This design was run with modified .lib files in place of the original ASAP7 PDK's. Gate delays, capacitances and power were changed (see the excerpt below), so these are not the results of the original ASAP7. The PDK's .lef, .gds and wire RC files are unchanged.

==> src/rtl/config_chain_loader.sv <==
// Serial configuration chain loader for an IO line: clears the chain, streams CHAIN_LEN bits LSB-first
// from a valid/ready word source and checks chain integrity from the returned config_out.
module config_chain_loader #(
    parameter int CHAIN_LEN    = 640,
    parameter int WORD_W       = 32,
    parameter int CLEAR_CYCLES = 4
) (
    input  logic                             clock,
    input  logic                             reset,
    input  logic                             start,
    input  logic [WORD_W-1:0]                word_data,
    input  logic                             word_valid,
    output logic                             word_ready,
    output logic                             busy,
    output logic                             done,
    output logic                             error,
    output logic [$clog2(CHAIN_LEN+1)-1:0]   bit_count,
    output logic                             config_in,
    output logic                             config_enable,
    output logic                             config_nreset,
    input  logic                             config_out
);

    localparam int BC_W  = $clog2(CHAIN_LEN + 1);
    localparam int WORDS = (CHAIN_LEN + WORD_W - 1) / WORD_W;
    localparam int WC_W  = $clog2(WORDS + 1);
    localparam int BB_W  = $clog2(WORD_W + 1);
    localparam int CC_W  = $clog2(CLEAR_CYCLES + 1);
    localparam int TAIL  = (CHAIN_LEN % WORD_W == 0) ? WORD_W : (CHAIN_LEN % WORD_W);

    typedef enum logic [1:0] {IDLE, CLEAR, LOAD, CHECK} state_t;

    state_t            state, state_nxt;
    logic [CC_W-1:0]   clr_cnt, clr_cnt_nxt;
    logic [WORD_W-1:0] buf_data;
    logic [BB_W-1:0]   buf_bits, buf_bits_nxt;
    logic [WC_W-1:0]   words_acc, words_acc_nxt;
    logic              first_bit;

    logic              go, shift, accept, last_word;
    logic              word_ready_nxt, busy_nxt, done_nxt, error_nxt;
    logic [BC_W-1:0]   bit_count_nxt;
    logic              config_in_nxt, config_enable_nxt, config_nreset_nxt;

    always_ff @(posedge clock) begin
        if (reset) state <= IDLE;
        else       state <= state_nxt;
    end

    // A start coinciding with the done pulse belongs to the load just finished and is dropped.
    always_comb begin
        state_nxt = state;
        unique case (state)
            IDLE:    if (start && !done) state_nxt = CLEAR;
            CLEAR:   if (clr_cnt == CC_W'(CLEAR_CYCLES - 1)) state_nxt = LOAD;
            LOAD:    if (bit_count == BC_W'(CHAIN_LEN)) state_nxt = CHECK;
            CHECK:   state_nxt = IDLE;
            default: state_nxt = IDLE;
        endcase
    end

    always_comb begin
        go        = (state == IDLE) && start && !done;
        shift     = (state == LOAD) && (buf_bits != '0);
        accept    = (state == LOAD) && word_valid && word_ready;
        last_word = (words_acc == WC_W'(WORDS - 1));

        buf_bits_nxt = buf_bits;
        if (accept)     buf_bits_nxt = last_word ? BB_W'(TAIL) : BB_W'(WORD_W);
        else if (shift) buf_bits_nxt = buf_bits - 1'b1;

        words_acc_nxt = go ? '0 : words_acc + WC_W'(accept);
        clr_cnt_nxt   = (state == CLEAR) ? clr_cnt + 1'b1 : '0;

        // Ready one cycle ahead: a buffer holding a single bit drains in the same cycle a new word lands.
        word_ready_nxt = (state_nxt == LOAD) && (words_acc_nxt != WC_W'(WORDS)) &&
                         (buf_bits_nxt <= BB_W'(1));

        busy_nxt          = (state_nxt != IDLE);
        done_nxt          = (state == CHECK);
        config_nreset_nxt = (state_nxt != CLEAR);
        config_enable_nxt = shift;
        config_in_nxt     = shift & buf_data[0];
        bit_count_nxt     = go ? '0 : bit_count + BC_W'(shift);

        // During a shift the chain end must still show cleared zeros; after the last shift it must show first_bit.
        error_nxt = go ? 1'b0 :
                    (error | (config_enable & config_out) |
                     ((state == CHECK) & (config_out != first_bit)));
    end

    always_ff @(posedge clock) begin
        if (reset) begin
            word_ready    <= 1'b0;
            busy          <= 1'b0;
            done          <= 1'b0;
            error         <= 1'b0;
            bit_count     <= '0;
            config_in     <= 1'b0;
            config_enable <= 1'b0;
            config_nreset <= 1'b1;
            clr_cnt       <= '0;
            buf_bits      <= '0;
            words_acc     <= '0;
        end else begin
            word_ready    <= word_ready_nxt;
            busy          <= busy_nxt;
            done          <= done_nxt;
            error         <= error_nxt;
            bit_count     <= bit_count_nxt;
            config_in     <= config_in_nxt;
            config_enable <= config_enable_nxt;
            config_nreset <= config_nreset_nxt;
            clr_cnt       <= clr_cnt_nxt;
            buf_bits      <= buf_bits_nxt;
            words_acc     <= words_acc_nxt;
        end
    end

    always_ff @(posedge clock) begin
        if (accept)     buf_data <= word_data;
        else if (shift) buf_data <= buf_data >> 1;
        if (accept && (words_acc == '0)) first_bit <= word_data[0];
    end

endmodule
==> config.mk <==
export PLATFORM = asap7
export DESIGN_NAME = config_chain_loader
export DESIGN_NICKNAME = d
export VERILOG_FILES = /design/src/rtl/config_chain_loader.sv
export SDC_FILE = /design/constraint.sdc
export NUM_CORES = 1
export LEC_CHECK = 0
export ABC_AREA = 1
export BC_NLDM_LIB_FILES = /design/modified/asap7sc7p5t_AO_RVT_FF_nldm_211120.lib /design/modified/asap7sc7p5t_INVBUF_RVT_FF_nldm_220122.lib /design/modified/asap7sc7p5t_OA_RVT_FF_nldm_211120.lib /design/modified/asap7sc7p5t_SIMPLE_RVT_FF_nldm_211120.lib /design/modified/asap7sc7p5t_SEQ_RVT_FF_nldm_220123.lib
export BUFFER_PORTS_ARGS = -buffer_cell BUFx2_ASAP7_75t_R
export CAP_MARGIN = 20
export CORE_MARGIN = 1.5
export CORE_UTILIZATION = 45
export CORNER = BC
export CTS_CLUSTER_SIZE = 8
export DETAILED_ROUTE_END_ITERATION = 7
export PLACE_DENSITY = 0.68
export SYNTH_ARGS = -nofsm -noshare
export SYNTH_HDL_FRONTEND = slang
export SYNTH_SLANG_ARGS = --single-unit
export TNS_END_PERCENT = 100
==> constraint.sdc <==
# times in ps, capacitances in fF
create_clock -name clock -period 400 [get_ports clock]
set_input_delay 80 -clock clock [delete_from_list [all_inputs] [get_ports clock]]
set_output_delay 80 -clock clock [all_outputs]
set_load 2 [all_outputs]
==> asap7_excerpts/config.mk <==
# From asap7/config.mk (excerpt)
# A value set with ?= is a default, which the design's own settings replace.
export DONT_USE_CELLS          = *x1p*_ASAP7* *xp*_ASAP7*
export DONT_USE_CELLS          += SDF* ICG*
export IO_PLACER_H             ?= M4
export IO_PLACER_V             ?= M5
export MIN_ROUTING_LAYER       ?= M2
export MIN_CLK_ROUTING_LAYER   ?= M4
export MAX_ROUTING_LAYER       ?= M7
==> asap7_excerpts/tech.lef <==
# From asap7/lef/asap7_tech_1x_201209.lef (excerpt)
LAYER M2
  TYPE ROUTING ;
  DIRECTION HORIZONTAL ;
  WIDTH 0.018 ;
  PITCH 0.045 0.036 ;
END M2
LAYER M3
  TYPE ROUTING ;
  DIRECTION VERTICAL ;
  PITCH 0.036 ;
  WIDTH 0.018 ;
END M3
LAYER M4
  TYPE ROUTING ;
  DIRECTION HORIZONTAL ;
  PITCH 0.048 ;
  WIDTH 0.024 ;
END M4
LAYER M5
  TYPE ROUTING ;
  DIRECTION VERTICAL ;
  PITCH 0.048 ;
  WIDTH 0.024 ;
END M5
LAYER M6
  TYPE ROUTING ;
  DIRECTION HORIZONTAL ;
  PITCH 0.064 ;
  WIDTH 0.032 ;
END M6
LAYER M7
  TYPE ROUTING ;
  DIRECTION VERTICAL ;
  PITCH 0.064 ;
  WIDTH 0.032 ;
  TYPE ROUTING ;
  DIRECTION VERTICAL ;
END M7
# From asap7/lef/asap7sc7p5t_28_R_1x_220121a.lef (excerpt)
SITE asap7sc7p5t
  CLASS CORE ;
  SIZE 0.054 BY 0.270 ;
END asap7sc7p5t
==> asap7_excerpts/setRC.tcl <==
# From asap7/setRC.tcl (excerpt)
# kohm/um and fF/um, for estimates until the routed wires are extracted.
set_layer_rc -layer M2 -resistance 4.62311E-02 -capacitance 1.84542E-01
set_layer_rc -layer M3 -resistance 3.63251E-02 -capacitance 1.53955E-01
set_layer_rc -layer M4 -resistance 2.03083E-02 -capacitance 1.89434E-01
set_layer_rc -layer M5 -resistance 1.93005E-02 -capacitance 1.71593E-01
set_layer_rc -layer M6 -resistance 1.18619E-02 -capacitance 1.76146E-01
set_layer_rc -layer M7 -resistance 1.25311E-02 -capacitance 1.47030E-01
set_wire_rc -signal -resistance 3.23151E-02 -capacitance 1.73323E-01
set_wire_rc -clock -resistance 5.13971E-02 -capacitance 1.44549E-01
==> asap7_excerpts/modified/cells.lib <==
/* modified .lib (not the original values) */
/* Excerpt of the modified library that the flow read. Cells: for some kinds of gate, the type with
   the most total area after synthesis of the first run. It also covers part of the worst setup path
   after layout of the first run. Delay tables are given for some arcs of that path, cut to the rows
   and columns near its slews and loads. Of an arc's conditions, only those that set its delay on
   the path are kept. Further tables are examples, with their first few index points only. Units and
   nominal conditions, the same in each file, are given once. Everything else is left out. */
/* /design/modified/asap7sc7p5t_AO_RVT_FF_nldm_211120.lib (modified) */
library (asap7sc7p5t_AO_RVT_FF_nldm_211120) {
  delay_model : table_lookup;
  capacitive_load_unit (1,ff);
  leakage_power_unit : "1pW";
  time_unit : "1ps";
  voltage_unit : "1V";
  input_threshold_pct_fall : 50;
  input_threshold_pct_rise : 50;
  nom_voltage : 0.77;
  output_threshold_pct_fall : 50;
  output_threshold_pct_rise : 50;
  slew_lower_threshold_pct_fall : 10;
  slew_lower_threshold_pct_rise : 10;
  slew_upper_threshold_pct_fall : 90;
  slew_upper_threshold_pct_rise : 90;
  lu_table_template (delay_template_7x7_x1) {
    variable_1 : input_net_transition;
    variable_2 : total_output_net_capacitance;
  }
  power_lut_template (power_template_7x7_x1) {
    variable_1 : input_transition_time;
    variable_2 : total_output_net_capacitance;
  }
  cell (AO21x1_ASAP7_75t_R) {
    area : 0.08748;
    pin (Y) {
      direction : output;
      function : "(A1 * A2) + (B)";
      timing () {
        related_pin : "B";
        timing_sense : positive_unate;
        timing_type : combinational;
        when : "(!A1 * A2)";
        cell_fall (delay_template_7x7_x1) {
          index_1 ("10, 20");
          index_2 ("0.72, 1.44");
          values ( \
            "15.7787, 17.9197", \
            "17.8255, 19.9878" \
          );
        }
      }
    }
    pin (A1) {
      direction : input;
      capacitance : 0.644808;
    }
    pin (A2) {
      direction : input;
      capacitance : 0.65954;
    }
    pin (B) {
      direction : input;
      capacitance : 0.659842;
    }
  }
  cell (AO32x1_ASAP7_75t_R) {
    area : 0.11664;
    leakage_power () {
      value : 93.2067;
    }
    pin (Y) {
      direction : output;
      function : "(A1 * A2 * A3) + (B1 * B2)";
      timing () {
        related_pin : "B2";
        timing_sense : positive_unate;
        timing_type : combinational;
        when : "(A1 * A2 * !A3 * B1)";
        cell_fall (delay_template_7x7_x1) {
          index_1 ("40, 80, 160");
          index_2 ("0.72, 1.44");
          values ( \
            "30.7447, 33.1583", \
            "38.9437, 41.5147", \
            "50.5476, 53.3856" \
          );
        }
      }
      internal_power () {
        related_pin : "B2";
        when : "(!A1 * !A2 * !A3 * B1)";
        rise_power (power_template_7x7_x1) {
          index_1 ("5, 10");
          index_2 ("0.72, 1.44");
          values ( \
            "0.0923902, 0.0957513", \
            "0.089761, 0.0928872" \
          );
        }
      }
    }
    pin (A1) {
      direction : input;
      capacitance : 0.57817;
    }
    pin (A2) {
      direction : input;
      capacitance : 0.488526;
    }
    pin (A3) {
      direction : input;
      capacitance : 0.538146;
    }
    pin (B1) {
      direction : input;
      capacitance : 0.505345;
    }
    pin (B2) {
      direction : input;
      capacitance : 0.460813;
    }
  }
  cell (AOI21x1_ASAP7_75t_R) {
    area : 0.11664;
    pin (Y) {
      direction : output;
      function : "(!A1 * !B) + (!A2 * !B)";
      timing () {
        related_pin : "B";
        timing_sense : negative_unate;
        timing_type : combinational;
        when : "(A1 * !A2)";
        cell_rise (delay_template_7x7_x1) {
          index_1 ("10, 20, 40");
          index_2 ("5.76, 11.52, 23.04");
          values ( \
            "21.6337, 35.9621, 64.5659", \
            "24.7855, 39.0277, 67.6144", \
            "31.0355, 45.4096, 73.9528" \
          );
        }
      }
    }
    pin (A1) {
      direction : input;
      capacitance : 1.28938;
    }
    pin (A2) {
      direction : input;
      capacitance : 1.13336;
    }
    pin (B) {
      direction : input;
      capacitance : 1.29128;
    }
  }
}
/* /design/modified/asap7sc7p5t_INVBUF_RVT_FF_nldm_220122.lib (modified) */
library (asap7sc7p5t_INVBUF_RVT_FF_nldm_211120) {
  lu_table_template (delay_template_7x7_x1) {
    variable_1 : input_net_transition;
    variable_2 : total_output_net_capacitance;
  }
  cell (BUFx2_ASAP7_75t_R) {
    area : 0.0729;
    leakage_power () {
      value : 60.885;
    }
    pin (Y) {
      direction : output;
      function : "A";
      timing () {
        related_pin : "A";
        timing_sense : positive_unate;
        timing_type : combinational;
        cell_rise (delay_template_7x7_x1) {
          index_1 ("5, 10");
          index_2 ("1.44, 2.88, 5.76");
          values ( \
            "10.1381, 11.9652, 15.2051", \
            "11.3563, 13.1787, 16.4205" \
          );
        }
      }
    }
    pin (A) {
      direction : input;
      capacitance : 0.513567;
    }
  }
  cell (INVx1_ASAP7_75t_R) {
    area : 0.04374;
    leakage_power () {
      value : 19.8959;
    }
    pin (Y) {
      direction : output;
      function : "!A";
      timing () {
        related_pin : "A";
        timing_sense : negative_unate;
        timing_type : combinational;
        cell_fall (delay_template_7x7_x1) {
          index_1 ("80, 160, 320");
          index_2 ("0.72, 1.44, 2.88, 5.76, 11.52, 23.04");
          values ( \
            "9.517, 13.5505, 19.6972, 29.2141, 43.4887, 65.6957", \
            "11.5159, 16.896, 25.1436, 37.5918, 56.9395, 85.8138", \
            "13.0923, 20.2989, 31.3644, 48.3662, 74.2535, 112.438" \
          );
        }
      }
    }
    pin (A) {
      direction : input;
      capacitance : 0.656367;
    }
  }
  cell (INVx2_ASAP7_75t_R) {
    area : 0.05832;
    pin (Y) {
      direction : output;
      function : "!A";
      timing () {
        related_pin : "A";
        timing_sense : negative_unate;
        timing_type : combinational;
        cell_rise (delay_template_7x7_x1) {
          index_1 ("20, 40");
          index_2 ("1.44, 2.88");
          values ( \
            "6.77234, 9.23558", \
            "9.00196, 12.2599" \
          );
        }
      }
    }
    pin (A) {
      direction : input;
      capacitance : 1.26763;
    }
  }
}
/* /design/modified/asap7sc7p5t_OA_RVT_FF_nldm_211120.lib (modified) */
library (asap7sc7p5t_OA_RVT_FF_nldm_211120) {
  lu_table_template (delay_template_7x7_x1) {
    variable_1 : input_net_transition;
    variable_2 : total_output_net_capacitance;
  }
  cell (OA21x2_ASAP7_75t_R) {
    area : 0.10206;
    leakage_power () {
      value : 89.9787;
    }
    pin (Y) {
      direction : output;
      function : "(A1 * B) + (A2 * B)";
      timing () {
        related_pin : "A1";
        timing_sense : positive_unate;
        timing_type : combinational;
        cell_rise (delay_template_7x7_x1) {
          index_1 ("5, 10");
          index_2 ("1.44, 2.88");
          values ( \
            "21.7765, 25.3", \
            "23.8113, 27.3356" \
          );
        }
      }
    }
    pin (A1) {
      direction : input;
      capacitance : 0.562705;
    }
    pin (A2) {
      direction : input;
      capacitance : 0.590126;
    }
    pin (B) {
      direction : input;
      capacitance : 0.579052;
    }
  }
}
/* /design/modified/asap7sc7p5t_SIMPLE_RVT_FF_nldm_211120.lib (modified) */
library (asap7sc7p5t_SIMPLE_RVT_FF_nldm_250407) {
  lu_table_template (delay_template_7x7) {
    variable_1 : input_net_transition;
    variable_2 : total_output_net_capacitance;
  }
  power_lut_template (power_template_7x7) {
    variable_1 : input_transition_time;
    variable_2 : total_output_net_capacitance;
  }
  cell (AND2x2_ASAP7_75t_R) {
    area : 0.08748;
    pin (Y) {
      direction : output;
      function : "(A * B)";
      timing () {
        related_pin : "A";
        timing_sense : positive_unate;
        timing_type : combinational;
        cell_rise (delay_template_7x7) {
          index_1 ("10, 20");
          index_2 ("23.04, 46.08, 92.16");
          values ( \
            "37.4939, 62.4689, 112.319", \
            "38.9582, 63.9304, 113.794" \
          );
        }
      }
    }
    pin (A) {
      direction : input;
      capacitance : 0.616424;
    }
    pin (B) {
      direction : input;
      capacitance : 0.628942;
    }
  }
  cell (AND3x1_ASAP7_75t_R) {
    area : 0.08748;
    cell_leakage_power : 37.3997;
    leakage_power () {
      value : 37.3997;
    }
    pin (Y) {
      direction : output;
      function : "(A * B * C)";
    }
    pin (A) {
      direction : input;
      capacitance : 0.712121;
    }
    pin (B) {
      direction : input;
      capacitance : 0.667567;
    }
    pin (C) {
      direction : input;
      capacitance : 0.703505;
    }
  }
  cell (NAND2x1_ASAP7_75t_R) {
    area : 0.08748;
    cell_leakage_power : 47.4648;
    leakage_power () {
      value : 47.4648;
    }
    pin (Y) {
      direction : output;
      function : "(!A) + (!B)";
      timing () {
        related_pin : "A";
        timing_sense : negative_unate;
        timing_type : combinational;
        cell_rise (delay_template_7x7) {
          index_1 ("5, 10");
          index_2 ("0.72, 1.44, 2.88");
          values ( \
            "9.84877, 12.3916, 17.3346", \
            "11.9304, 14.4884, 19.465" \
          );
        }
      }
    }
    pin (A) {
      direction : input;
      capacitance : 0.873974;
    }
    pin (B) {
      direction : input;
      capacitance : 0.875246;
    }
  }
  cell (NOR2x1_ASAP7_75t_R) {
    area : 0.08748;
    cell_leakage_power : 51.8364;
    leakage_power () {
      value : 51.8364;
    }
    pin (Y) {
      direction : output;
      function : "(!A * !B)";
      timing () {
        related_pin : "A";
        timing_sense : negative_unate;
        timing_type : combinational;
        cell_rise (delay_template_7x7) {
          index_1 ("5, 10, 20");
          index_2 ("0.72, 1.44");
          values ( \
            "7.96274, 10.1797", \
            "9.39302, 11.6807", \
            "11.2357, 13.9633" \
          );
        }
      }
      internal_power () {
        related_pin : "B";
        rise_power (power_template_7x7) {
          index_1 ("5, 10, 20");
          index_2 ("0.72, 1.44, 2.88");
          values ( \
            "0.308872, 0.31601, 0.321751", \
            "0.300936, 0.306855, 0.314656", \
            "0.299533, 0.302537, 0.307512" \
          );
        }
      }
    }
    pin (A) {
      direction : input;
      capacitance : 1.26375;
    }
    pin (B) {
      direction : input;
      capacitance : 1.28086;
    }
  }
  cell (OR3x1_ASAP7_75t_R) {
    area : 0.08748;
    cell_leakage_power : 53.877;
    leakage_power () {
      value : 53.877;
    }
    pin (Y) {
      direction : output;
      function : "(A) + (B) + (C)";
      timing () {
        related_pin : "A";
        timing_sense : positive_unate;
        timing_type : combinational;
        cell_rise (delay_template_7x7) {
          index_1 ("5, 10, 20");
          index_2 ("0.72, 1.44, 2.88");
          values ( \
            "9.78582, 11.8248, 15.6465", \
            "11.1644, 13.2059, 17.0349", \
            "13.0473, 15.1183, 18.9997" \
          );
        }
      }
    }
    pin (A) {
      direction : input;
      capacitance : 0.777897;
    }
    pin (B) {
      direction : input;
      capacitance : 0.729693;
    }
    pin (C) {
      direction : input;
      capacitance : 0.769059;
    }
  }
  cell (XOR2x2_ASAP7_75t_R) {
    area : 0.16038;
    cell_leakage_power : 130.908;
    leakage_power () {
      value : 130.908;
    }
    pin (Y) {
      direction : output;
      function : "(A * !B) + (!A * B)";
      timing () {
        related_pin : "A";
        timing_sense : non_unate;
        timing_type : combinational;
        cell_rise (delay_template_7x7) {
          index_1 ("5, 10");
          index_2 ("1.44, 2.88, 5.76");
          values ( \
            "28.6345, 31.8392, 37.2945", \
            "30.4534, 33.6632, 39.1175" \
          );
        }
      }
    }
    pin (A) {
      direction : input;
      capacitance : 0.995826;
    }
    pin (B) {
      direction : input;
      capacitance : 1.08174;
    }
  }
}
/* /design/modified/asap7sc7p5t_SEQ_RVT_FF_nldm_220123.lib (modified) */
library (asap7sc7p5t_SEQ_RVT_FF_nldm_220123) {
  lu_table_template (delay_template_7x7) {
    variable_1 : input_net_transition;
    variable_2 : total_output_net_capacitance;
  }
  power_lut_template (passive_power_template_7x1) {
    variable_1 : input_transition_time;
  }
  cell (DFFHQNx1_ASAP7_75t_R) {
    area : 0.2916;
    leakage_power () {
      value : 138.642;
    }
    pin (QN) {
      direction : output;
      function : "IQN";
      timing () {
        related_pin : "CLK";
        timing_sense : non_unate;
        timing_type : rising_edge;
        cell_fall (delay_template_7x7) {
          index_1 ("10, 20, 40");
          index_2 ("2.88, 5.76");
          values ( \
            "43.9569, 52.9931", \
            "46.721, 55.7601", \
            "50.7193, 59.7582" \
          );
        }
      }
    }
    pin (CLK) {
      direction : input;
      capacitance : 0.52723;
      internal_power () {
        when : "(!D * !QN)";
        fall_power (passive_power_template_7x1) {
          index_1 ("5, 10");
          values ( \
            "0.59125, 0.586477" \
          );
        }
      }
    }
    pin (D) {
      direction : input;
      capacitance : 0.627563;
    }
    ff (IQN,IQNN) {
      clocked_on : "CLK";
      next_state : "!D";
    }
  }
}
(results with the modified .lib)
======== Yosys cells after proc, flatten, opt, wreduce, memory -nomap -nowiden ========
Cells that the tools add are included.
word-level totals
  flip-flop bits (word level) ............. 66
  word-level logic and storage cells ...... 60
  output and inout port bits .............. 17
  input port bits ......................... 37
operators by class
  reductions and logical operators ........ 17
  bitwise gates (word level) .............. 6
  muxes and demuxes ....................... 9
  equal/unequal tests ..................... 9
  order comparisons ....................... 1
  add/subtract/negate cells ............... 4
operators with widths
  kind                    number
  $mux W32                2
  $mux W6                 2
  $add A10 B1 Y10         1
  $eq A10 B10 Y1 const B  1
  $logic_and A1 B1 Y1     9
  $pmux W2 S4             1
  $eq A2 B2 Y1 const B    3
  $le A6 B1 Y1 const B    1
  $mux W2                 3
  $reduce_bool A6 Y1      1
  $sub A6 B1 Y6 const B   1
  $add A5 B1 Y5           1
  $logic_not A5 Y1        1
  $mux W5                 1
  $ne A5 B5 Y1 const B    1
  $reduce_bool A2 Y1      2
  $reduce_or A2 Y1        2
  $add A3 B1 Y3 const B   1
  $and A1 B1 Y1           3
  $eq A3 B2 Y1 const B    1
  $eq A2 B1 Y1 const B    1
  $logic_not A2 Y1        1
  $ne A2 B1 Y1 const B    1
  $or A1 B1 Y1            2
  3 further kinds         3

======== Longest topological paths before layout ========
Gate-level depths: netlist of the first run.
  depth after elaboration ................. 8
  depth in mapped cells ................... 10
  depth with buffers taken out ............ 9

======== Worst setup path after synthesis of the first run ========
Ideal clock, no wire load.
  path kind ............................... input to register
  from .................................... input start
  to ...................................... register bit_count[4]
  required time ........................... 390.4 ps
  library setup time ...................... 9.6 ps
  buffers on the path ..................... 0
  setup slack ............................. 191.1 ps
  stages .................................. 5
  arrival ................................. 199.3 ps
  path through ............................ AND4x2 > NOR2x1 > INVx1 > NOR2x1 > OA21x2
on the way
  word-level cells in the longest chain between the ends .. 3
RTL lines
  element                           RTL line  RTL
  start, declared                   10        input logic start,
  $logic_and A1 B1 Y1 (2 in a row)  63        go = (state == IDLE) && start && !done;
  $reduce_or A2 Y1 (no line)        -
  end signal, assigned              110       bit_count <= bit_count_nxt;
  end, declared                     17        output logic [$clog2(CHAIN_LEN+1)-1:0] bit_count,
No other way between the ends.
A chain may end at the register's enable or synchronous reset.

======== Final worst setup path of the first run ========
  from .................................... register state[1]
  to ...................................... register buf_data[8]
on the way
  word-level cells in the longest chain between the ends .. 4
  elaborated cells on any way between the ends .. 6
  classes of those cells .................. 1 x eq/ne; 1 x mux; 4 x reduce/logical
RTL lines
  element                                         RTL line  RTL
  start, declared                                 33        state_t state, state_nxt;
  start signal, assigned                          47        else state <= state_nxt;
  $eq A2 B2 Y1 *                                  64, 65
  $logic_and A1 B1 Y1 (2 in a row)                65        accept = (state == LOAD) && word_valid && word_ready;
  $mux W32 or $reduce_bool A2 Y1 (tied branches)  -
  end signal, assigned                            121       if (accept) buf_data <= word_data;
  end signal, assigned                            122       else if (shift) buf_data <= buf_data >> 1;
  end, declared                                   35        logic [WORD_W-1:0] buf_data;
Every way passes the cells marked *; elsewhere a longest branch is shown, timed or not.

======== Use of the excerpt's cells after synthesis of the first run ========
instances and area
  cell              number  area of all instances (µm²)
  DFFHQNx1          66      19.246
  NOR2x1            41      3.587
  AO32x1            26      3.033
  AO21x1            31      2.712
  AND3x1            27      2.362
  INVx1             51      2.231
  AND2x2            22      1.925
  AOI21x1           15      1.750
  BUFx2             13      0.948
  XOR2x2            5       0.802
  NAND2x1           9       0.787
  OA21x2            3       0.306
  OR3x1             1       0.087
  INVx2             1       0.058
  other types (15)  32      4.228
  total             343     44.061

======== Cell delays on the worst setup path of the routed design of the first run ========
Extracted parasitics: loads include the wires, and delays are computed at the effective capacitance, not at the whole load.
launch
  path kind ............................... register to register
  clock arrival at the launching flip-flop .. 35.0 ps
arc by arc
  cell      timing arc  edges         input wire delay (ps)  input slew (ps)  output load (fF)  arc delay (ps)
  DFFHQNx1  CLK to QN   rise to fall  0.0                    22.8             4.48              52.2
  INVx2     A to Y      fall to rise  0.3                    34.5             2.22              10.0
  AND2x2    A to Y      rise to rise  0.1                    12.2             31.67             40.6
  INVx1     A to Y      rise to fall  4.9                    90.0             1.32              13.2
  AOI21x1   B to Y      fall to rise  0.0                    18.4             14.24             44.4
  INVx1     A to Y      rise to fall  2.0                    88.2             16.68             51.9
  AO32x1    B2 to Y     fall to fall  7.5                    87.7             0.73              40.1
  AO21x1    B to Y      fall to fall  0.1                    10.2             0.66              15.6
end of the path
  arrival ................................. 318.1 ps
  required time ........................... 433.7 ps
  setup slack ............................. 115.6 ps

(results with the modified .lib)
==> results list, run 1 <==
- Longest individual stage delay on the worst path: 52 ps
* Result of the run: finished, final reports clean
- R2R Path Start: state[1]$_SDFF_PP0_
* Pre-Repair DR Iteration Count: 2
* Power density normalized to cell area: 7230 nW/um^2
- In this run the remaining antenna-violating nets after routing total 0.
- Proportion of power drawn by combinational gates: 0.045
* Asr flop ratio synth: 0
- CTS saw 66 sinks.
- Data on the critical path arrives at its endpoint at 318 ps.
- Number of H-tree levels: 3
- Root Buffer: BUFx2
- Most common flop cell mapped by yosys: DFFHQNx1
- Height of the die: 12.9 um
* Number of rows created at floorplan: 36
* Area of the die: 166 um^2
- From synthesis to final layout, the design area changed by 14.3%.
* Residual overflow from global routing: 0
* CTS tree: built
- The internal power of the cells totals 0.000254 W.
- Final Critical Period: 284 ps
- Setup Viol. Count Final: 0
- Relative contribution of the clock network to total power: 0.400
- Summed over all nets, the switching power comes to 0.000110 W.
- WP data required: 434 ps
* Number of inserted diodes: 0
* Clock-pin slew on the worst setup and hold paths: 23 ps
- Routability-driven placement finished with a final weighted congestion of 0.512.
* Drt drc: 0
* Routed length per placed instance: 1.69 um
* Gate family responsible for the most delay along the worst path: compound AO/OA/AOI/OAI gates
* Fillcell total: 552
- The region available for standard cell placement spans 96.1 um^2.
* Mapped Nets: 380
- Most instantiated cells after synthesis: 66 x DFFHQNx1, 51 x INVx1, 41 x NOR2x1
- In this run the deepest clock path goes through 2 buffers.
- Post-synthesis cell count: 343
* Mapped cell area: 44.1 um^2
* Hold_buf cts: 0
- Sum Neg Setup Slack: 0 ps
- Library cells used by synthesis: 29
- Width of the die: 12.9 um
- Max_cap viols: 0
* Vias after detailed routing: 3031
* VDD IR max: 2.38 mV
- After clock tree synthesis, the setup repair step added 0 buffers.
* Largest area contributor in the synthesized netlist: DFFHQNx1
- Maximum clock frequency: 3520 MHz
- Synthesis inferred 66 register bits.
- Number of I/O pins: 54
* Via count of the first global-routing pass: 2882
- Post-synth top area share: 0.437
- In the finished design, the share of the clock period the worst path needs comes to 0.711.
- The max-slew violation count came to 0.
* Slowest stage cell on the critical path: DFFHQNx1
- Endpoint class of the critical path: register
- In this run the mean area of a mapped cell was 0.128 um^2.
* Worst Setup Path Type: register to register
* Warnings from Yosys: 1
* Largest net degree at the start of global routing: 42
- Worst-path maximum fanout: 41
- The number of hold-slack violations in the final timing report was 0.
- Together, buffers and inverters on the worst path number 3.
- In this run, the number of DRC markers left after iteration 0 of detailed routing was 61.
- DPL Wire Length: 569 um
* Clock insertion delay at the later pin of the skew report: 35 ps
* Most numerous cell in the Yosys netlist: DFFHQNx1
- Total Routing Usage GR: 0.0595
- Buffers inserted during clock tree synthesis total 9.
- The worst pin sits at a relative slew slack of 0.671.
- The min-delay analysis places its worst path in the category register to register.
* Combined area of the multi-input logic cells: 21.2 um^2
- Clk_skew: 3.55 ps
* # port buffers: 53
* Resized Gates After CTS: 0
- Sort of element at the start of the critical path: register
* Leakage dissipation: 28.5 nW
- Storage cell area: 19.2 um^2
- For the pin with the worst max-slew slack, the measured transition is 105 ps.
- In the routed layout, each cell is associated on average with a via count of 6.48.
* Reg power frac: 0.555
- For this run, the register share of the synthesized area comes to 0.437.
* Startpoint of the worst setup timing path: state[1]$_SDFF_PP0_
- Most common cell type on the critical path: INVx1
- Wirelength, routed: 789 um
- Of the total power, the share spent switching nets is 0.302.
* Worst-path cell chain: INVx2 -> AND2x2 -> INVx1 -> AOI21x1 -> INVx1 -> AO32x1 -> AO21x1
- Setup repair after global routing left no endpoint under its margin.
- The first global-routing pass estimated 1.30 mm of wire.
* Worst Min Path Start: buf_data[0]$_DFFE_PP_
- In the final layout, the share of cells above drive strength 1 is 0.280.
- Initial Util: 0.459
- Total power draw: 0.000364 W
- Leading cell types by total area after synthesis: DFFHQNx1 44%, NOR2x1 8.1%, AO32x1 6.9%
- Post-layout net count: 428
-- power by group through the flow --
| stage | logic, W | registers, W | clock network, W |
|---|---|---|---|
| 3_5_place_dp | 0.0000166 | 0.000210 | 0 |
| 4_1_cts | 0.0000166 | 0.000202 | 0.000147 |
| 2_1_floorplan | 0.00000863 | 0.000210 | 0 |
| 3_3_place_gp | 0.0000166 | 0.000210 | 0 |
| 6_report | 0.0000165 | 0.000202 | 0.000146 |
| 5_1_grt | 0.0000174 | 0.000202 | 0.000156 |
-- placed cells by master, fill, tap and decap left out, types with 2 or more instances in the layout --
cell type / count
DFFHQNx1: 66
NOR2x1: 41
AND2x2: 22
AND3x1: 27
INVx1: 51
OA211x2: 2
BUFx2: 62
AO221x1: 5
OA21x2: 3
AOI21x1: 15
XOR2x2: 5
INVx4: 3
AO21x1: 31
NAND2x1: 9
AO31x2: 2
OAI21x1: 2
AO32x1: 26
AND4x1: 8
-- registers in the layout, indices dropped and copies added (netlist names) --
signal / cells
config_enable: 1
config_in: 1
bit_count: 10
first_bit: 1
word_ready: 1
buf_bits: 6
words_acc: 5
done: 1
busy: 1
state: 2
config_nreset: 1
error: 1
buf_data: 32
clr_cnt: 3
-- stage by stage --
stage | cells | setup WS, ps | hold slack, ps | util | area (um^2)
after floorplan | 343 | 191 | 39.0 | - | 44.1
after global placement | 452 | 119 | 40.4 | 0.508 | 48.8
after detailed placement | 452 | 115 | 40.8 | 0.508 | 48.8
after CTS | 468 | 118 | 40.8 | 0.524 | 50.3
after global routing | 468 | 103 | 42.5 | 0.524 | 50.3
final | 468 | 116 | 40.3 | 0.524 | 50.3
-- path summary, 6_finish.rpt --
kind,endpoint,slack [ps],cells past startpoint
max reg2reg,buf_data[8]$_DFFE_PP_,116,7
min,buf_data[0]$_DFFE_PP_,40,1
max,buf_data[8]$_DFFE_PP_,116,7
min reg2reg,buf_data[0]$_DFFE_PP_,40,1
-- layer usage --
| metal | track usage | up-vias | wire length, um |
|---|---|---|---|
| M7 | 0 | - | 0 |
| M6 | 0 | 0 | 0 |
| M5 | 0.0273 | 0 | 45 |
| M4 | 0.0242 | 43 | 71 |
| M3 | 0.110 | 153 | 358 |
| M2 | 0.131 | 1570 | 314 |
| M1 | - | 1265 | - |
-- worst reg2reg max path, stage delays in order, from the launching register on --
cell and delay (ps):
DFFHQNx1 52, INVx2 10, AND2x2 41, INVx1 18
AOI21x1 44, INVx1 54, AO32x1 48, AO21x1 16
-- cell families after synthesis --
| group | share of synthesized area |
|---|---|
| and+or+nand+nor | 0.234 |
| AOI/OAI and AO/OA | 0.226 |
| buffers and inverters | 0.0814 |
| DFF | 0.437 |
| xor gates and xnor gates | 0.0218 |
-- final cells by class --
class | instances | area share
well taps | 72 | 0.0417
clock inverters | 5 | 0.00869
inverters | 52 | 0.0455
repair buffers | 54 | 0.0785
multi-input cells | 208 | 0.422
clock buffers | 11 | 0.0217
flip-flops and latches | 66 | 0.382
No activity file was read; power rests on OpenSTA's default activity.
==> run 2, diff against run 1 <==
Clock period 400 ps to 282 ps, I/O delays scaled along.
(results with the modified .lib)
==> results list, run 2 (synthesized netlist as in run 1, its figures left out) <==
- For this run, the slowest stage of the critical path takes 51 ps.
* M2 routed wirelength after detailed routing: 315 um
* Post-CTS Setup Repair Bufs: 0
* Sort of element at the start of the critical path: register
- In this run the standard cell core region covers 96.1 um^2.
- In this run the tightest slew margin relative to its limit is 0.703.
- Internal power comes to 0.000358 W.
- The first global-routing pass estimated 1.35 mm of wire.
- The first TritonRoute pass finished after 4 iterations.
- For this design, the slowest cell found on the critical path is DFFHQNx1.
- In this run the worst hold path is classified as primary input to register.
- Drt drc: 0
- Power spread over the standard cell area amounts to 9980 nW/um^2.
* Clock insertion delay at the later pin of the skew report: 35 ps
- Of the total power, registers draw 0.568.
* M3 routed WL: 374 um
* Result of the run: finished, final reports clean
- Resized Gates After CTS: 0
- Switching power as a share of total power: 0.291
* Placed insts: 456
- Maximum clock frequency: 4450 MHz
- Data on the critical path is required at its endpoint by 315 ps.
- Once layout is complete, the utilization of the core stands at 0.527.
* Number of inserted diodes: 0
- Across all layers, the routed design uses 3083 vias.
- The setup path with the least slack is of type register to register.
- The die is 12.9 um tall.
- In the routed layout, each cell is associated on average with a via count of 6.55.
* Clock-pin slew on the worst setup and hold paths: 21 ps
- Number of H-tree levels: 3
- Remaining antenna violation count after routing: 0
* VDD IR max: 2.99 mV
- The first routing iteration left 70 violations.
* Root Buffer: BUFx2
- Worst-path cell chain: AND2x4 -> AND2x2 -> AOI21x1 -> INVx1 -> AO32x1 -> AO21x1
- Endpoint class of the critical path: register
- CTS buffer count: 9
* Clk_skew: 3.13 ps
* Number of I/O pins: 54
* Setup Viol. Count Final: 0
- Post-layout net count: 432
- The via count of the first global-routing pass was 3008.
- In this run the core area contains 36 standard-cell rows.
* Tcrit/Tclk final: 0.797
- Largest net degree at the start of global routing: 39
* Sum Neg Setup Slack: 0 ps
* Fillcell total: 526
* Max_cap viols: 0
- Along the worst path, the maximum fanout reaches 27.
- The clock net in this run drives a total of 66 sinks.
* Switching power summed over all nets: 0.000147 W
- In the final layout, the share of cells above drive strength 1 is 0.286.
- After clock tree synthesis, the flow added hold-fix buffers numbering 0.
- OpenSTA, run right after detailed placement, puts the worst setup slack at 58.0 ps.
- Commonest cells after routing, fill and taps aside: 66 x DFFHQNx1, 62 x BUFx2, 51 x INVx1
- DPL Wire Length: 589 um
- Initial Util: 0.459
- The total overflow left after global routing is 0.
- Top register by number of flip-flops: buf_data
* Number of max-slew violations in the final report: 0
* Worst EP arrival: 258 ps
- Layout area overhead: 14.8%
- Slew @ Worst Pin: 95.0 ps
- Leaving out fill and tap cells, the most frequent cell in the layout is DFFHQNx1.
- Relative contribution of the clock network to total power: 0.386
* Proportion of power drawn by combinational gates: 0.046
* Final Critical Period: 225 ps
* Least setup slack across all paths after layout: 57.4 ps
* CTS tree: built
* Area of the die: 166 um^2
* Wirelength, routed: 809 um
- Across every metal layer, demand over resource in global routing totals 0.0615.
- In the final layout, the registers with the most flip-flops are buf_data (32), bit_count (10), buf_bits (6).
- The congestion estimate from routability-driven global placement came to 0.503.
- Number of flip-flops under the largest register name: 32
- The die is 12.9 um wide.
* Hold Fails Final Rpt: 0
- Leakage dissipation: 28.7 nW
- Wire segments on M4 add up to 75 um in the final route.
* Setup repair after global routing missed its margin: no
* Non-filler cells in the finished layout: 471
- # port buffers: 53
* Routed length per placed instance: 1.72 um
- Maximum buffer depth of the clock tree: 2
==> run 2: cell types whose count changed in the layout (fill, tap and decap cells not counted) <==
cell,change
BUFx3,+4
INVx5,-1
INVx4,-1
INVx3,+1
==> run 2: metrics by stage <==
| step | hold WS (ps) | total power, W | cell area, um^2 |
|---|---|---|---|
| floorplan | 39.0 | 0.000310 | 44.1 |
| global placement | 42.0 | 0.000322 | 49.2 |
| detailed placement | 41.6 | 0.000322 | 49.2 |
| CTS | 29.8 | 0.000508 | 50.6 |
| global route | 28.2 | 0.000520 | 50.6 |
| finish | 30.6 | 0.000505 | 50.6 |
==> run 2: metal layers <==
layer	track usage	vias up	part of all wire
M6	0	0	0
M1	-	1272	-
M5	0.0308	0	0.054
M2	0.136	1605	0.39
M3	0.114	166	0.46
M7	0	-	0
M4	0.0218	40	0.093
==> run 2: layout make-up <==
class | instances | area [um^2] | share of cell area
Clock buffer | 11 | 1.09 | 0.0216
Clock inverter | 4 | 0.321 | 0.00634
Inverter | 52 | 2.29 | 0.0453
Multi-Input combinational cell | 208 | 21.2 | 0.420
Sequential cell | 66 | 19.2 | 0.381
Tap cell | 72 | 2.10 | 0.0415
Timing Repair Buffer | 58 | 4.30 | 0.0850
==> run 2: critical path: cells and delay by family (launching register included) <==
kind,cells,cell delay [ps]
buffers and inverters,1,46
DFF,1,51
and+or+nand+nor,2,33
AOI/OAI and AO/OA,3,85
==> run 2: path summary, 6_finish.rpt <==
check                         start               endpoint  slack, ps  depth (start not counted)
min                    word_data[0]    first_bit$_DFFE_PP_         31                          2
min reg2reg   buf_data[1]$_DFFE_PP_  buf_data[0]$_DFFE_PP_         40                          1
max          buf_bits[0]$_SDFF_PP0_  buf_data[7]$_DFFE_PP_         57                          6
max reg2reg  buf_bits[0]$_SDFF_PP0_  buf_data[7]$_DFFE_PP_         57                          6
==> run 2: power groups by stage <==
stage	combinational [W]	clock (W)	sequential [W]
detailed placement	0.0000234	0	0.000298
floorplan	0.0000122	0	0.000298
global route	0.0000246	0.000209	0.000287
CTS	0.0000234	0.000198	0.000287
finish	0.0000232	0.000195	0.000287
global placement	0.0000235	0	0.000298
==> run 3, diff against run 2 <==
Settings changed: ABC_AREA 1 to 0.
Clock period 282 ps to 240 ps, I/O delays scaled along.
(results with the modified .lib)
==> results list, run 3 <==
- CTS buffer count: 9
* Top Registers: buf_data (32), bit_count (10), buf_bits (6)
- Post-CTS Setup Repair Bufs: 0
- Count of buffering cells on the critical path with inverters included: 2
- Mapped cell area: 43.4 um^2
- In this run the horizontal extent of the chip is 12.8 um.
* Setup Viol. Count Final: 0
- Once routing completed, OpenROAD measured the worst setup slack at 33.0 ps.
- Worst R2R Path Depth: 5
* Fillcell total: 514
* Worst Setup Path Type: register to register
- Worst-path cell chain: INVx4 -> OR4x1 -> BUFx3 -> OA211x2 -> AO21x2
* Number of flip-flops under the largest register name: 32
* Gate family responsible for the most delay along the worst path: compound AO/OA/AOI/OAI gates
- Tracing the worst setup path back leads to its startpoint at state[0]$_SDFF_PP0_.
- Routed length per placed instance: 1.62 um
- The clock drives 66 sinks.
* Most instantiated cells after synthesis: 66 x DFFHQNx1, 47 x INVx1, 39 x NAND2x1
* Hold WC Path Type: primary input to register
- The netlist uses 30 different library cells.
* Total Routing Usage GR: 0.0571
- Number of inserted diodes: 0
* Total power draw: 0.000697 W
* Final Critical Period: 207 ps
* Height of the die: 12.8 um
- Slowest stage cell on the critical path: DFFHQNx1
- Slack of the worst reg-to-reg path: 33 ps
* Combined area of the multi-input logic cells: 20.2 um^2
* Largest area contributor in the synthesized netlist: DFFHQNx1
* Maximum buffer depth of the clock tree: 2
- Result of the run: finished, final reports clean
- Critical R2R Capture: buf_data[5]$_DFFE_PP_
* R2R Path Start: state[0]$_SDFF_PP0_
* Post-synth top area share: 0.443
- VDD sags by at most 3.20 mV.
- # port buffers: 53
- CP Depth: 5
- At the worst endpoint, the required time is 272 ps.
* Number of max-slew violations in the final report: 0
* DPL Wire Length: 531 um
- The worst setup path is captured at a register.
* Worst-path maximum fanout: 37
* Sort of element at the start of the critical path: register
- Leaving out fill and tap cells, the most frequent cell in the layout is DFFHQNx1.
- For this design the top-level I/O count stands at 54.
- The cell count after synthesis came out at 333.
- The number of hold-slack violations in the final timing report is 0.
- Most numerous cell in the Yosys netlist: DFFHQNx1
- Power density normalized to cell area: 14100 nW/um^2
- TritonCTS built the clock tree.
- Clock latency on the worst-skew pair, taken at its later pin, is 34 ps.
- Most common flop cell mapped by yosys: DFFHQNx1
* Number of H-tree levels: 3
* Worst EP arrival: 239 ps
- Max_cap viols: 0
- Once detail routing completed, the nets flagged for antenna violations numbered 0.
- The core region is 92.4 um^2.
- Post-layout net count: 421
- In the final layout, the share of cells above drive strength 1 is 0.387.
- Wirelength, routed: 743 um
* Hold_buf cts: 0
- Of the synthesized area, sequential elements account for 0.443.
* Number of design-rule violations left by the first detailed-router iteration: 66
- Drt drc: 0
- Largest net degree at the start of global routing: 38
- Longest individual stage delay on the worst path: 62 ps
* Residual overflow from global routing: 0
- Summed over all cells, the static leakage comes to 25.1 nW.
- Area of the die: 165 um^2
- For this run, asynchronously set or reset flops after synthesis account for 0.
* Tcrit/Tclk final: 0.863
- At the end of the flow the core is filled with cells to 0.535.
- Global-route wire length before repair: 1.23 mm
- For this run, the number of Yosys warnings is 1.
- The number of gates resized after CTS was 0.
- Mapped Nets: 370
- Hold_ws: 21.7 ps
- Layout area overhead: 13.8%
* Clock-pin slew on the worst setup and hold paths: 20 ps
* Commonest cells after routing, fill and taps aside: 66 x DFFHQNx1, 62 x BUFx2, 47 x INVx1
* Maximum clock frequency: 4830 MHz
- Between clock sinks in the finished design, the worst skew comes to 3.09 ps.
* Storage cell area: 19.2 um^2
* Initial Util: 0.470
- Setup total negative slack on the finished layout was measured at 0 ps.
- Setup repair after global routing missed its margin: no
* Pre-CTS WS: 35.2 ps
- The floorplan has 35 rows.
- Pre-Repair DR Iteration Count: 3
- Vias after detailed routing: 2865
- Via count of the first global-routing pass: 2792
- GPL Wtd Cong: 0.518
- Leading cell types by total area after synthesis: DFFHQNx1 44%, OA211x2 8.3%, NAND2x1 7.9%
- Synthesis inferred 66 register bits.
* Average instance area after synthesis: 0.130 um^2
- For the pin with the worst max-slew slack, the measured transition is 59.3 ps.
- Routed via count divided by cell count: 6.26
* Top register by number of flip-flops: buf_data
- Root Buffer: BUFx2
- Rel. slew slack: 0.815
- Following the worst setup path forward leads to its endpoint at buf_data[5]$_DFFE_PP_.
==> run 3: worst min path at each step <==
stage	cells past startpoint	slack [ps]	start	endpoint
final	2	22	word_data[8]	buf_data[8]$_DFFE_PP_
after global routing	2	19	word_data[20]	buf_data[20]$_DFFE_PP_
after CTS	2	21	word_data[24]	buf_data[24]$_DFFE_PP_
after detailed placement	2	43	buf_data[0]$_DFFE_PP_	config_in$_SDFF_PP0_
after global placement	2	42	buf_data[0]$_DFFE_PP_	config_in$_SDFF_PP0_
after floorplan	2	41	buf_data[0]$_DFFE_PP_	config_in$_SDFF_PP0_
==> run 3: where the power goes <==
| group | internal, W | switching, W |
|---|---|---|
| clock | 0.0000642 | 0.000146 |
| sequential | 0.000374 | 0.0000179 |
| combinational | 0.0000542 | 0.0000418 |
| total | 0.000492 | 0.000205 |
==> run 3: area by class of cell <==
cell class / instances / area share
Clock inverter: 2 / 0.00324
Multi-Input combinational cell: 199 / 0.409
Timing Repair Buffer: 60 / 0.0917
Inverter: 48 / 0.0434
Sequential cell: 66 / 0.389
Tap cell: 70 / 0.0413
Clock buffer: 13 / 0.0221
==> run 3: cells by family after synthesis <==
| logic type | Yosys count | share of synthesized area |
|---|---|---|
| XOR/XNOR | 8 | 0.0302 |
| flip-flops | 66 | 0.443 |
| AO/OA/AOI/OAI | 86 | 0.212 |
| buffers and inverters | 68 | 0.0916 |
| AND/OR/NAND/NOR | 105 | 0.223 |
==> run 3: stage by stage <==
step | cell area [um^2] | cells
final | 49.4 | 458
after global routing | 49.4 | 458
after CTS | 49.4 | 458
after detailed placement | 48.2 | 443
after global placement | 48.2 | 443
after floorplan | 43.4 | 333
==> run 3: layer usage <==
layer,vias to the layer above,global-route usage,wire length (um)
M1,1218,-,-
M2,1487,0.127,313
M3,115,0.103,335
M4,45,0.0189,44
M5,0,0.0326,50
M6,0,0,0
M7,-,0,0
